`config.mk`:
```
export PLATFORM = asap7
export DESIGN_NAME = keccak_msg_feeder_flat
export DESIGN_NICKNAME = d
export VERILOG_FILES = /design/src/rtl/keccak_msg_feeder_if.sv /design/src/rtl/keccak_msg_feeder.sv /design/src/flat_wrapper.sv
export SDC_FILE = /design/constraint.sdc
export NUM_CORES = 1
export LEC_CHECK = 0
export ABC_AREA = 1
export BUFFER_PORTS_ARGS = -buffer_cell BUFx2_ASAP7_75t_R
export CORE_AREA = 0.5 0.5 37.2 37.4
export CORNER = BC
export DETAILED_ROUTE_END_ITERATION = 10
export DIE_AREA = 0 0 37.7 37.9
export PLACE_DENSITY = 0.47
export SYNTH_ARGS = -nofsm -noshare
export SYNTH_HDL_FRONTEND = slang
export SYNTH_SLANG_ARGS = --single-unit
export TNS_END_PERCENT = 50
```
`constraint.sdc`:
```
# times in ps, capacitances in fF
create_clock -name clk -period 320 [get_ports clk]
set_input_delay 48 -clock clk [delete_from_list [all_inputs] [get_ports clk]]
set_output_delay 48 -clock clk [all_outputs]
set_load 10 [all_outputs]
```
`src/rtl/keccak_msg_feeder_if.sv`:
```
// Signal bundle between the message feeder, its byte source, the keccak core and the command layer.
// master is the feeder's own view; slave is the view of everything around it.
interface keccak_msg_feeder_if;
  logic         start;
  logic         empty_msg;
  logic [7:0]   s_data;
  logic         s_valid;
  logic         s_last;
  logic         s_ready;
  logic         core_reset;
  logic [31:0]  in;
  logic         in_ready;
  logic         is_last;
  logic [1:0]   byte_num;
  logic         buffer_full;
  logic [511:0] out;
  logic         out_ready;
  logic [511:0] digest;
  logic         digest_valid;
  logic         busy;
  logic [31:0]  msg_len;

  modport master (
    input  start, empty_msg, s_data, s_valid, s_last, buffer_full, out, out_ready,
    output s_ready, core_reset, in, in_ready, is_last, byte_num,
           digest, digest_valid, busy, msg_len
  );

  modport slave (
    output start, empty_msg, s_data, s_valid, s_last, buffer_full, out, out_ready,
    input  s_ready, core_reset, in, in_ready, is_last, byte_num,
           digest, digest_valid, busy, msg_len
  );
endinterface

```
`src/rtl/keccak_msg_feeder.sv`:
```
// Packs a byte stream big-endian into 32-bit words for the keccak core, appends the
// terminal partial/empty word, clears the core before each message and captures the digest.
module keccak_msg_feeder #(
  parameter int unsigned CLR_CYCLES = 1
) (
  input  logic               clk,
  input  logic               reset,
  keccak_msg_feeder_if.master bus
);

  typedef enum logic [2:0] {S_IDLE, S_CLR, S_PACK, S_SEND, S_WAIT} state_e;

  localparam int unsigned CW = (CLR_CYCLES > 1) ? $clog2(CLR_CYCLES) : 1;
  localparam logic [CW-1:0] CLR_LAST = CW'(CLR_CYCLES - 1);

  state_e         state_q, state_d;
  logic [CW-1:0]  clr_cnt_q, clr_cnt_d;
  logic           empty_q, empty_d;
  logic           extra_q, extra_d;   // full final word still owes a trailing empty word
  logic [1:0]     pos_q, pos_d;
  logic [31:0]    word_q, word_d;
  logic           is_last_q, is_last_d;
  logic [1:0]     byte_num_q, byte_num_d;
  logic [31:0]    msg_len_q, msg_len_d;
  logic [511:0]   digest_q, digest_d;
  logic           digest_valid_q, digest_valid_d;

  always_comb begin
    // NOTE: every next-state signal takes its hold value first so no path can infer a latch.
    state_d        = state_q;
    clr_cnt_d      = clr_cnt_q;
    empty_d        = empty_q;
    extra_d        = extra_q;
    pos_d          = pos_q;
    word_d         = word_q;
    is_last_d      = is_last_q;
    byte_num_d     = byte_num_q;
    msg_len_d      = msg_len_q;
    digest_d       = digest_q;
    digest_valid_d = digest_valid_q;

    unique case (state_q)
      S_IDLE: begin
        if (bus.start) begin
          state_d        = S_CLR;
          empty_d        = bus.empty_msg;
          msg_len_d      = '0;
          digest_valid_d = 1'b0;
          clr_cnt_d      = '0;
        end
      end
      S_CLR: begin
        if (clr_cnt_q == CLR_LAST) begin
          word_d     = '0;
          pos_d      = '0;
          byte_num_d = '0;
          extra_d    = 1'b0;
          is_last_d  = empty_q;
          state_d    = empty_q ? S_SEND : S_PACK;
        end else begin
          clr_cnt_d = clr_cnt_q + CW'(1);
        end
      end
      S_PACK: begin
        if (bus.s_valid) begin
          word_d    = word_q | ({bus.s_data, 24'h0} >> {pos_q, 3'b000});
          pos_d     = pos_q + 2'd1;
          msg_len_d = msg_len_q + 32'd1;
          if (bus.s_last || pos_q == 2'd3) begin
            state_d    = S_SEND;
            is_last_d  = bus.s_last && (pos_q != 2'd3);
            byte_num_d = (bus.s_last && pos_q != 2'd3) ? pos_q + 2'd1 : 2'd0;
            extra_d    = bus.s_last && (pos_q == 2'd3);
          end
        end
      end
      S_SEND: begin
        if (!bus.buffer_full) begin
          word_d     = '0;
          byte_num_d = '0;
          if (is_last_q) begin
            state_d   = S_WAIT;
            is_last_d = 1'b0;
          end else if (extra_q) begin
            extra_d   = 1'b0;
            is_last_d = 1'b1;
          end else begin
            state_d = S_PACK;
            pos_d   = '0;
          end
        end
      end
      S_WAIT: begin
        if (bus.out_ready) begin
          digest_d       = bus.out;
          digest_valid_d = 1'b1;
          state_d        = S_IDLE;
        end
      end
      default: state_d = S_IDLE;
    endcase
  end

  // NOTE: state registers use non-blocking assignments so all flops update from the same pre-edge values.
  always_ff @(posedge clk) begin
    if (!reset) begin
      state_q        <= S_IDLE;
      clr_cnt_q      <= '0;
      empty_q        <= 1'b0;
      extra_q        <= 1'b0;
      pos_q          <= '0;
      word_q         <= '0;
      is_last_q      <= 1'b0;
      byte_num_q     <= '0;
      msg_len_q      <= '0;
      digest_q       <= '0;
      digest_valid_q <= 1'b0;
    end else begin
      state_q        <= state_d;
      clr_cnt_q      <= clr_cnt_d;
      empty_q        <= empty_d;
      extra_q        <= extra_d;
      pos_q          <= pos_d;
      word_q         <= word_d;
      is_last_q      <= is_last_d;
      byte_num_q     <= byte_num_d;
      msg_len_q      <= msg_len_d;
      digest_q       <= digest_d;
      digest_valid_q <= digest_valid_d;
    end
  end

  // The core is held in reset for as long as this block is.
  assign bus.core_reset   = (state_q == S_CLR) || !reset;
  assign bus.s_ready      = (state_q == S_PACK);
  assign bus.in_ready     = (state_q == S_SEND);
  assign bus.in           = word_q;
  assign bus.is_last      = is_last_q;
  assign bus.byte_num     = byte_num_q;
  assign bus.digest       = digest_q;
  assign bus.digest_valid = digest_valid_q;
  assign bus.busy         = (state_q != S_IDLE);
  assign bus.msg_len      = msg_len_q;

endmodule

```
`src/flat_wrapper.sv`:
```
// flat-port wrapper written by rule: the top's interface ports become plain ports
module keccak_msg_feeder_flat 
#(
  parameter int unsigned CLR_CYCLES = 1
)
  (clk, reset, bus_start, bus_empty_msg, bus_s_data, bus_s_valid, bus_s_last, bus_buffer_full, bus_out, bus_out_ready, bus_s_ready, bus_core_reset, bus_in, bus_in_ready, bus_is_last, bus_byte_num, bus_digest, bus_digest_valid, bus_busy, bus_msg_len);
  keccak_msg_feeder_if bus_i ();
  input  logic clk;
  input  logic reset;
  input wire logic [$bits(bus_i.start)-1:0] bus_start;
  input wire logic [$bits(bus_i.empty_msg)-1:0] bus_empty_msg;
  input wire logic [$bits(bus_i.s_data)-1:0] bus_s_data;
  input wire logic [$bits(bus_i.s_valid)-1:0] bus_s_valid;
  input wire logic [$bits(bus_i.s_last)-1:0] bus_s_last;
  input wire logic [$bits(bus_i.buffer_full)-1:0] bus_buffer_full;
  input wire logic [$bits(bus_i.out)-1:0] bus_out;
  input wire logic [$bits(bus_i.out_ready)-1:0] bus_out_ready;
  output wire logic [$bits(bus_i.s_ready)-1:0] bus_s_ready;
  output wire logic [$bits(bus_i.core_reset)-1:0] bus_core_reset;
  output wire logic [$bits(bus_i.in)-1:0] bus_in;
  output wire logic [$bits(bus_i.in_ready)-1:0] bus_in_ready;
  output wire logic [$bits(bus_i.is_last)-1:0] bus_is_last;
  output wire logic [$bits(bus_i.byte_num)-1:0] bus_byte_num;
  output wire logic [$bits(bus_i.digest)-1:0] bus_digest;
  output wire logic [$bits(bus_i.digest_valid)-1:0] bus_digest_valid;
  output wire logic [$bits(bus_i.busy)-1:0] bus_busy;
  output wire logic [$bits(bus_i.msg_len)-1:0] bus_msg_len;
  assign bus_i.start = bus_start;
  assign bus_i.empty_msg = bus_empty_msg;
  assign bus_i.s_data = bus_s_data;
  assign bus_i.s_valid = bus_s_valid;
  assign bus_i.s_last = bus_s_last;
  assign bus_i.buffer_full = bus_buffer_full;
  assign bus_i.out = bus_out;
  assign bus_i.out_ready = bus_out_ready;
  assign bus_s_ready = bus_i.s_ready;
  assign bus_core_reset = bus_i.core_reset;
  assign bus_in = bus_i.in;
  assign bus_in_ready = bus_i.in_ready;
  assign bus_is_last = bus_i.is_last;
  assign bus_byte_num = bus_i.byte_num;
  assign bus_digest = bus_i.digest;
  assign bus_digest_valid = bus_i.digest_valid;
  assign bus_busy = bus_i.busy;
  assign bus_msg_len = bus_i.msg_len;
  keccak_msg_feeder #(.CLR_CYCLES(CLR_CYCLES)) u_core (.clk(clk), .reset(reset), .bus(bus_i));
endmodule
```
==> impl_metrics.env, run 1 <==
export IMPL_outcome="finished clean"
export IMPL_hold_viol_final=0
export IMPL_drtPass1Iterations=4
export IMPL_synth_nets=3310
export IMPL_antennaDiodeCount=0
export IMPL_synth_sequential_area_ratio=0.482
export IMPL_port_buffers=1111
export IMPL_boundaryPins=1112
export IMPL_rsz0062_at_grt="no"
export IMPL_largest_net_degree_at_the_start_of_global_routing=95
export IMPL_finalSetupViolations=0
export IMPL_std_cell_rows=136
export IMPL_synth_largest_type_area_fraction=0.482
export IMPL_clock_tree_buffer_depth=3
export IMPL_finish_utilization=0.396
export IMPL_total_leakage_power_nw=379
export IMPL_drc=0
export IMPL_fp_dieArea_sq_um=1430
export IMPL_maxSlewHeadroom=0.340
export IMPL_setup_slack_ps=2.93
export IMPL_final_period_utilization=0.991
export IMPL_route_m4_wl_mm=1.87
export IMPL_initialDrtViolationCount=417
export IMPL_htree_num_levels=2
export IMPL_floorplan_die_width_um=37.7
export IMPL_postCtsResizedCells=0
export IMPL_routed_wirelength_mm=13.0
export IMPL_timing_final_crit_period_ps=317
export IMPL_timing_final_max_slew_violations=0
export IMPL_worst_path_max_delay_cell="DFFHQNx1_ASAP7_75t_R"
export IMPL_setup_worst_path_start="u_core.state_q[1]"
export IMPL_placedInstanceArea_sq_um=438
export IMPL_global_route_wire_length_before_repair_mm=18.2
export IMPL_worst_ep_required_time_ps=390
export IMPL_timing_clock_skew_ps=9.32
export IMPL_timing_reg2reg_worst_path_depth=7
export IMPL_cts_tree="done"
export IMPL_total_power_mw=6.44
export IMPL_rrSetupSlack_ps=3
export IMPL_m3WireLength_mm=5.47
export IMPL_layout_cells_most_common_list="BUFx2_ASAP7_75t_R, OA21x2_ASAP7_75t_R, INVx1_ASAP7_75t_R"
export IMPL_min_path_cells=4
export IMPL_detailedPlacementHpwl_mm=9.74
export IMPL_critical_path_cell_chain="NAND2x2 > NOR2x1 > AND2x6 > BUFx24 > OA21x2 > OA21x2 > BUFx2"
export IMPL_netlist_cell_type_count=29
export IMPL_cts_made_buffers=36
export IMPL_timing_hold_worst_start="bus_out[365]"
export IMPL_floorplan_die_height_um=37.9
export IMPL_layout_cells_most_common="BUFx2_ASAP7_75t_R"
export IMPL_cpPeakStageDelay_ps=65
export IMPL_via_per_inst=6.28
export IMPL_postSynthRegisterBits=587
export IMPL_post_route_cells_drive_above_1_share=0.695
export IMPL_netlist_area_sq_um=355
export IMPL_synthesis_yosys_warnings=1
export IMPL_setup_tns_ps=0
export IMPL_global_route_usage_total=0.104
export IMPL_netlist_instances=2782
export IMPL_cts_sinks=587
export IMPL_vias=32900
export IMPL_area_growth_pct=49.7
export IMPL_start_util=0.264
export IMPL_start_kind="flop"
export IMPL_crit_path_end_kind="flop"
export IMPL_detail_route_antenna_nets=0
export IMPL_ir_drop_v=0.00633
export IMPL_gp_routability_congestion=0.618
export IMPL_nets=5401
export IMPL_clk_pin_slew_ps=19
export IMPL_syn_avg_cell_area_sq_um=0.128
export IMPL_reg_to_reg_critical_path_startpoint="u_core.state_q[1]"
export IMPL_latest_clock_arrival_within_the_worst_skew_pair_ps=77
export IMPL_synth_area_leader_cell="DFFHQNx1_ASAP7_75t_R"
export IMPL_worst_endpoint_arrival_ps=387
export IMPL_hold_path_class="in -> reg"
export IMPL_first_global_vias=29300
export IMPL_max_cap_violations=0
export IMPL_grt_remaining_overflow=0
export IMPL_fillers=6999
export IMPL_cellPowerDensity_nw_per_um2=12100
export IMPL_setup_worst_path_class="reg -> reg"
export IMPL_timing_worst_slew_pin_value_ps=211
export IMPL_route_layer_m2_wl_mm=4.85
export IMPL_critical_path_most_common_cell="OA21x2_ASAP7_75t_R"
export IMPL_post_place_ws_ps=37.1
export IMPL_clock_tree_root_cell="BUFx8_ASAP7_75t_R"
export IMPL_synth_top_cells_by_area="DFFHQNx1_ASAP7_75t_R, OA21x2_ASAP7_75t_R, INVx1_ASAP7_75t_R"
export IMPL_critPathMaxFanout=94
export IMPL_final_area_sq_um=532
export IMPL_wire_per_inst_um=2.47
export IMPL_max_clock_freq_mhz=3150
export IMPL_core_sq_um=1340
==> through the flow <==
step	std cells	hold slack (ps)
after detailed placement	4093	36.3
final	5240	6.52
after CTS	4990	-19.3
after global placement	4093	36.2
after floorplan	2782	35.1
after global routing	5240	0.475
==> flip-flops by register name (all words and copies together), names as in the netlist <==
name                     count
u_core.pos_q                 2
u_core.bus.in               32
u_core.bus.is_last           1
u_core.extra_q               1
u_core.bus.digest_valid      1
u_core.state_q               3
u_core.empty_q               1
u_core.bus.digest          512
u_core.bus.msg_len          32
u_core.bus.byte_num          2
==> cells in the mapped netlist (all sizes together) <==
cell and number:
OAI21 26, OR4 26, OA211 1, AO21 10, OA21 1038, NAND3 21
AOI211 1, INV 604, NOR3 7, NOR2 99, AND2 36, OR2 1
DFFHQN 587, NAND2 77, BUF 192, AND3 15, XOR2 4, AOI21 37
==> cell type report <==
class	instances	area, sq um	area share
Clock buffer	54	13.8	0.0259
Sequential cell	587	171	0.322
Inverter	604	26.6	0.0500
Tap cell	341	9.94	0.0187
Multi-Input combinational cell	1399	143	0.269
Timing Repair Buffer	2245	166	0.312
Clock inverter	10	1.74	0.00326
==> worst max-delay path, delay by kind of cell, from the launching register on <==
kind / cells / cell delay [ps]
flip-flops: 1 / 65
buffers and inverters: 2 / 48
AND/OR/NAND/NOR: 3 / 71
AO/OA/AOI/OAI: 2 / 51
==> where the power goes <==
group	leakage (nW)	switching, mW	total (mW)	internal (mW)
Clock	14.5	1.10	2.33	1.22
Combinational	267	0.707	1.24	0.533
Sequential	96.9	0.0321	2.87	2.84
Total	379	1.84	6.44	4.59
==> metal layers <==
layer / part of all wire / vias up / global-route usage
M1: - / 13000 / -
M2: 0.37 / 17200 / 0.220
M3: 0.42 / 2068 / 0.185
M4: 0.14 / 683 / 0.0764
M5: 0.059 / 8 / 0.0370
M6: 0 / 0 / 0
M7: 0 / - / 0
==> cell families (layout without fill, tap and decap cells) <==
family	Yosys count	in the layout	synth area share
compound gates	1113	1113	0.322
flops	587	587	0.482
simple gates	282	282	0.0779
xor+xnor	4	4	0.00181
buf+inv	796	2913	0.116
==> what timing repair did <==
item                      in CTS  in global routing
hold endpoints to repair     541                147
hold buffers                 833                250
setup buffers                  0                  0
==> final timing paths <==
check	end
min	u_core.bus.digest[365]
max reg2reg	u_core.bus.digest[446]
max	u_core.bus.digest[446]
min reg2reg	u_core.bus.in[20]
No activity file was read; power rests on OpenSTA's default activity.
==> inputs of run 2 (changes only) <==
--- a/config.mk
+++ b/config.mk
@@ -12,6 +12,7 @@
 export DETAILED_ROUTE_END_ITERATION = 10
 export DIE_AREA = 0 0 37.7 37.9
 export PLACE_DENSITY = 0.47
+export RECOVER_POWER = 50
 export SYNTH_ARGS = -nofsm -noshare
 export SYNTH_HDL_FRONTEND = slang
 export SYNTH_SLANG_ARGS = --single-unit
==> impl_metrics.env, run 2 (synthesis results as in run 1) <==
export IMPL_outcome="finished clean"
export IMPL_area_growth_pct=49.7
export IMPL_core_sq_um=1340
export IMPL_worst_endpoint_arrival_ps=256
export IMPL_drtPass1Iterations=4
export IMPL_global_route_usage_total=0.104
export IMPL_start_util=0.264
export IMPL_clock_tree_root_cell="BUFx8_ASAP7_75t_R"
export IMPL_initialDrtViolationCount=407
export IMPL_drc=0
export IMPL_post_route_cells_drive_above_1_share=0.695
export IMPL_largest_reg_flops=512
export IMPL_floorplan_die_width_um=37.7
export IMPL_post_place_ws_ps=37.1
export IMPL_critical_path_most_common_cell="BUFx2_ASAP7_75t_R"
export IMPL_clock_tree_buffer_depth=3
export IMPL_rsz0062_at_grt="no"
export IMPL_via_per_inst=6.27
export IMPL_hold_viol_final=0
export IMPL_layoutNonFillerInstCount=5240
export IMPL_detail_route_antenna_nets=0
export IMPL_cts_made_buffers=36
export IMPL_finalSetupViolations=0
export IMPL_ir_drop_v=0.00634
export IMPL_placed_cells=4093
export IMPL_max_clock_freq_mhz=3290
export IMPL_gp_routability_congestion=0.618
export IMPL_finish_utilization=0.396
export IMPL_start_kind="flop"
export IMPL_latest_clock_arrival_within_the_worst_skew_pair_ps=77
export IMPL_seqCellArea_sq_um=171
export IMPL_grt_remaining_overflow=0
export IMPL_setup_slack_ps=15.9
export IMPL_timing_critical_path_max_delay_family="buffers and inverters"
export IMPL_nets=5401
export IMPL_m3WireLength_mm=5.47
export IMPL_largest_net_degree_at_the_start_of_global_routing=95
export IMPL_port_buffers=1111
export IMPL_power_share_sequential=0.446
export IMPL_route_layer_m2_wl_mm=4.84
export IMPL_postCtsResizedCells=0
export IMPL_placedInstanceArea_sq_um=438
export IMPL_htree_num_levels=2
export IMPL_std_cell_rows=136
export IMPL_floorplan_die_height_um=37.9
export IMPL_worst_path_max_delay_cell="DFFHQNx1_ASAP7_75t_R"
export IMPL_critPathMaxFanout=11
export IMPL_net_switching_power_mw=1.84
export IMPL_setup_tns_ps=0
export IMPL_comb_power_share=0.192
export IMPL_cp_buffers_inverters=2
export IMPL_boundaryPins=1112
export IMPL_timing_worst_slew_pin_value_ps=183
export IMPL_critical_path_cell_chain="BUFx2 > NAND2x2 > NOR2x1 > BUFx2"
export IMPL_p_int_mw=4.59
export IMPL_layout_cells_most_common="BUFx2_ASAP7_75t_R"
export IMPL_first_global_vias=29300
export IMPL_routed_wirelength_mm=13.0
export IMPL_timing_final_crit_period_ps=304
export IMPL_fillers=6999
export IMPL_pwr_share_clk=0.362
export IMPL_vias=32900
export IMPL_final_period_utilization=0.950
export IMPL_total_leakage_power_nw=379
export IMPL_clk_pin_slew_ps=19
export IMPL_setup_worst_path_class="reg -> out"
export IMPL_antennaDiodeCount=0
export IMPL_crit_path_end_kind="output port"
export IMPL_cpPeakStageDelay_ps=49
export IMPL_hold_path_class="in -> reg"
export IMPL_timing_clock_skew_ps=9.32
export IMPL_layout_cells_most_common_list="BUFx2_ASAP7_75t_R, OA21x2_ASAP7_75t_R, INVx1_ASAP7_75t_R"
export IMPL_maxSlewHeadroom=0.427
export IMPL_route_m4_wl_mm=1.87
export IMPL_multiInputGateArea_sq_um=143
export IMPL_cellPowerDensity_nw_per_um2=12100
export IMPL_final_area_sq_um=532
export IMPL_wire_per_inst_um=2.47
export IMPL_global_route_wire_length_before_repair_mm=18.2
export IMPL_cts_tree="done"
export IMPL_netSwitchingFraction=0.286
export IMPL_cts_sinks=587
export IMPL_worst_ep_required_time_ps=272
export IMPL_timing_final_max_slew_violations=0
export IMPL_max_cap_violations=0
export IMPL_detailedPlacementHpwl_mm=9.74
export IMPL_fp_dieArea_sq_um=1430
[run 2: changes by cell type in the layout (fill, tap and decap cells not counted)]
cell	previous run	this run
NOR3x1_ASAP7_75t_R	6	7
BUFx2_ASAP7_75t_R	2201	2204
BUFx3_ASAP7_75t_R	33	30
NOR3x2_ASAP7_75t_R	1	0
[run 2: routing by layer]
layer | global-route usage | share of wire
M5 | 0.0370 | 0.060
M2 | 0.220 | 0.37
M3 | 0.185 | 0.42
M6 | 0 | 0
M4 | 0.0764 | 0.14
M7 | 0 | 0
[run 2: final timing paths]
path	slack [ps]	cells past startpoint	endpoint	startpoint
setup / recovery	16	4	bus_s_ready	u_core.state_q[0]
hold / removal	7	4	u_core.bus.digest[365]	bus_out[365]
setup reg to reg	28	7	u_core.bus.digest[415]	u_core.state_q[1]
hold reg to reg	36	1	u_core.bus.in[20]	u_core.bus.in[20]
[run 2: through the flow]
step                      hold WS [ps]  power, mW
after floorplan                   35.1       3.68
after global placement            36.2       3.92
after detailed placement          36.3       3.92
after CTS                        -19.3       6.40
after global routing             0.475       6.58
final                             6.53       6.43
[run 2: power by group through the flow]
stage               sequential (mW)  combinational, mW  clock [mW]
floorplan                      2.95              0.734           0
global placement               2.96              0.953           0
detailed placement             2.96              0.952           0
CTS                            2.87               1.17        2.36
global route                   2.87               1.28        2.44
finish                         2.87               1.23        2.33
[run 2: repair_timing]
item / 4_1_cts / 5_1_grt
hold buffers: 833 / 250
setup buffers: 0 / 0
hold endpoints to repair: 541 / 147
[run 2: final cells by class]
type                            instances  area share
Clock inverter                         10     0.00326
Inverter                              604      0.0500
Clock buffer                           54      0.0259
Tap cell                              341      0.0187
Timing Repair Buffer                 2245       0.312
Sequential cell                       587       0.322
Multi-Input combinational cell       1399       0.268
[run 2: worst reg2reg max path, stage delays in order, from the launching register on]
cell                  delay (ps)
DFFHQNx1_ASAP7_75t_R          65
NAND2x2_ASAP7_75t_R           24
NOR2x1_ASAP7_75t_R            16
AND2x6_ASAP7_75t_R            32
INVx6_ASAP7_75t_R             35
BUFx3_ASAP7_75t_R             70
OA21x2_ASAP7_75t_R            30
BUFx2_ASAP7_75t_R             12
==> inputs of run 3 (changes only) <==
--- a/config.mk
+++ b/config.mk
@@ -7,12 +7,13 @@
 export LEC_CHECK = 0
 export ABC_AREA = 1
 export BUFFER_PORTS_ARGS = -buffer_cell BUFx2_ASAP7_75t_R
-export CORE_AREA = 0.5 0.5 37.2 37.4
+export CORE_AREA = 1 1 36.7 36.9
 export CORNER = BC
+export CTS_CLUSTER_SIZE = 28
 export DETAILED_ROUTE_END_ITERATION = 10
 export DIE_AREA = 0 0 37.7 37.9
-export PLACE_DENSITY = 0.47
-export RECOVER_POWER = 50
+export PLACE_DENSITY = 0.49
+export RECOVER_POWER = 25
 export SYNTH_ARGS = -nofsm -noshare
 export SYNTH_HDL_FRONTEND = slang
 export SYNTH_SLANG_ARGS = --single-unit
==> impl_metrics.env, run 3 (synthesis results as in run 1) <==
export IMPL_outcome="finished clean"
export IMPL_routed_wirelength_mm=13.1
export IMPL_clock_tree_buffer_depth=3
export IMPL_maxSlewHeadroom=0.433
export IMPL_boundaryPins=1112
export IMPL_timing_hold_worst_start="bus_out_ready"
export IMPL_rsz0062_at_grt="no"
export IMPL_total_leakage_power_nw=374
export IMPL_setup_worst_path_class="reg -> out"
export IMPL_detail_route_antenna_nets=0
export IMPL_clk_pin_slew_ps=14
export IMPL_clock_tree_root_cell="BUFx8_ASAP7_75t_R"
export IMPL_nets=5309
export IMPL_latest_clock_arrival_within_the_worst_skew_pair_ps=73
export IMPL_fillers=6641
export IMPL_wire_per_inst_um=2.56
export IMPL_hold_path_class="in -> reg"
export IMPL_detailedPlacementHpwl_mm=9.99
export IMPL_gp_routability_congestion=0.614
export IMPL_start_util=0.280
export IMPL_drc=0
export IMPL_regToRegEndpoint="u_core.bus.digest[163]"
export IMPL_floorplan_die_height_um=37.9
export IMPL_whs_ps=2.97
export IMPL_cts_made_buffers=35
export IMPL_worst_ep_required_time_ps=272
export IMPL_vias=32600
export IMPL_crit_path_end_kind="output port"
export IMPL_antennaDiodeCount=0
export IMPL_cts_tree="done"
export IMPL_cts_sinks=587
export IMPL_area_growth_pct=47.6
export IMPL_layout_cells_most_common_list="BUFx2_ASAP7_75t_R, OA21x2_ASAP7_75t_R, INVx1_ASAP7_75t_R"
export IMPL_global_route_usage_total=0.105
export IMPL_timing_final_max_slew_violations=0
export IMPL_timing_final_crit_period_ps=294
export IMPL_global_route_wire_length_before_repair_mm=18.5
export IMPL_fp_dieArea_sq_um=1430
export IMPL_largest_reg_flops=512
export IMPL_endpoint_of_the_worst_hold_timing_path="u_core.state_q[2]"
export IMPL_finalSetupViolations=0
export IMPL_htree_num_levels=2
export IMPL_min_path_cells=4
export IMPL_floorplan_die_width_um=37.7
export IMPL_timing_worst_slew_pin_value_ps=181
export IMPL_start_kind="flop"
export IMPL_worst_endpoint_arrival_ps=246
export IMPL_seqCellArea_sq_um=171
export IMPL_via_per_inst=6.35
export IMPL_final_period_utilization=0.919
export IMPL_first_global_vias=29600
export IMPL_post_route_cells_drive_above_1_share=0.689
export IMPL_reg_to_reg_critical_path_startpoint="u_core.state_q[1]"
export IMPL_setup_tns_ps=0
export IMPL_total_power_mw=6.39
export IMPL_initialDrtViolationCount=424
export IMPL_core_sq_um=1270
export IMPL_timing_reg2reg_worst_path_depth=6
export IMPL_cellPowerDensity_nw_per_um2=12200
export IMPL_timing_clock_skew_ps=7.40
export IMPL_post_cts_repair_setup_buffers=0
export IMPL_rrSetupSlack_ps=44
export IMPL_largest_net_degree_at_the_start_of_global_routing=85
export IMPL_std_cell_rows=132
export IMPL_grt_remaining_overflow=0
export IMPL_drtPass1Iterations=4
export IMPL_critPathMaxFanout=11
export IMPL_max_clock_freq_mhz=3400
export IMPL_hold_viol_final=0
export IMPL_max_cap_violations=0
export IMPL_layout_cells_most_common="BUFx2_ASAP7_75t_R"
export IMPL_ir_drop_v=0.00555
export IMPL_port_buffers=1111
export IMPL_multiInputGateArea_sq_um=143
-- run 3: cell types whose count changed in the layout (fill, tap and decap cells not counted), moves of 2 or more --
cell / delta
INVx5_ASAP7_75t_R: +2
BUFx2_ASAP7_75t_R: -93
INVx3_ASAP7_75t_R: -2
BUFx4f_ASAP7_75t_R: +4
-- run 3: where the power goes --
part	switching (mW)	total, mW	leakage, nW	internal (mW)
sequential	0.0307	2.87	96.9	2.84
clock	1.07	2.31	14.4	1.24
combinational	0.699	1.22	262	0.517
total	1.80	6.39	374	4.59
-- run 3: final cells by class --
type,instances,area share
clock buffers,54,0.0268
clock inverters,8,0.00231
inverters,604,0.0507
multi-input cells,1399,0.272
flip-flops and latches,587,0.326
well taps,331,0.0184
repair buffers,2154,0.303
-- run 3: how the worst max path moves through the flow --
stage                                  from               endpoint  slack [ps]  cells after the start
after detailed placement  u_core.state_q[1]  u_core.bus.digest[52]          55                      6
after global routing      u_core.state_q[2]            bus_s_ready          14                      3
after global placement    u_core.state_q[1]  u_core.bus.digest[26]          55                      6
after CTS                 u_core.state_q[2]            bus_s_ready          20                      3
after floorplan           u_core.state_q[1]      u_core.bus.in[10]         101                     11
final                     u_core.state_q[2]            bus_s_ready          26                      3
-- run 3: metrics by stage --
stage,worst slack (ps),instance area [sq um],instances,util
6_report,26.0,525,5137,0.413
5_1_grt,13.6,525,5137,0.413
2_1_floorplan,101,355,2782,-
3_5_place_dp,54.7,437,4078,0.344
4_1_cts,19.8,512,4970,0.403
3_3_place_gp,55.4,437,4078,0.344
-- run 3: per-layer routing --
metal	wire length, um	GRT usage	vias to the layer above
M5	895	0.0438	10
M2	4700	0.213	17000
M3	5530	0.187	2115
M4	2000	0.0793	737
M1	-	-	12800
M6	0	0	0
M7	0	0	-
-- run 3: worst max-delay path: stages, from the launching register on --
cell,delay [ps]
DFFHQNx1_ASAP7_75t_R,62
NAND2x2_ASAP7_75t_R,31
NOR2x1_ASAP7_75t_R,34
BUFx2_ASAP7_75t_R,39
-- run 3: repair_timing --
item                                   4_1_cts  5_1_grt
endpoints found under the hold margin      527      102
hold buffers                               830      167
resized for setup                            0        0
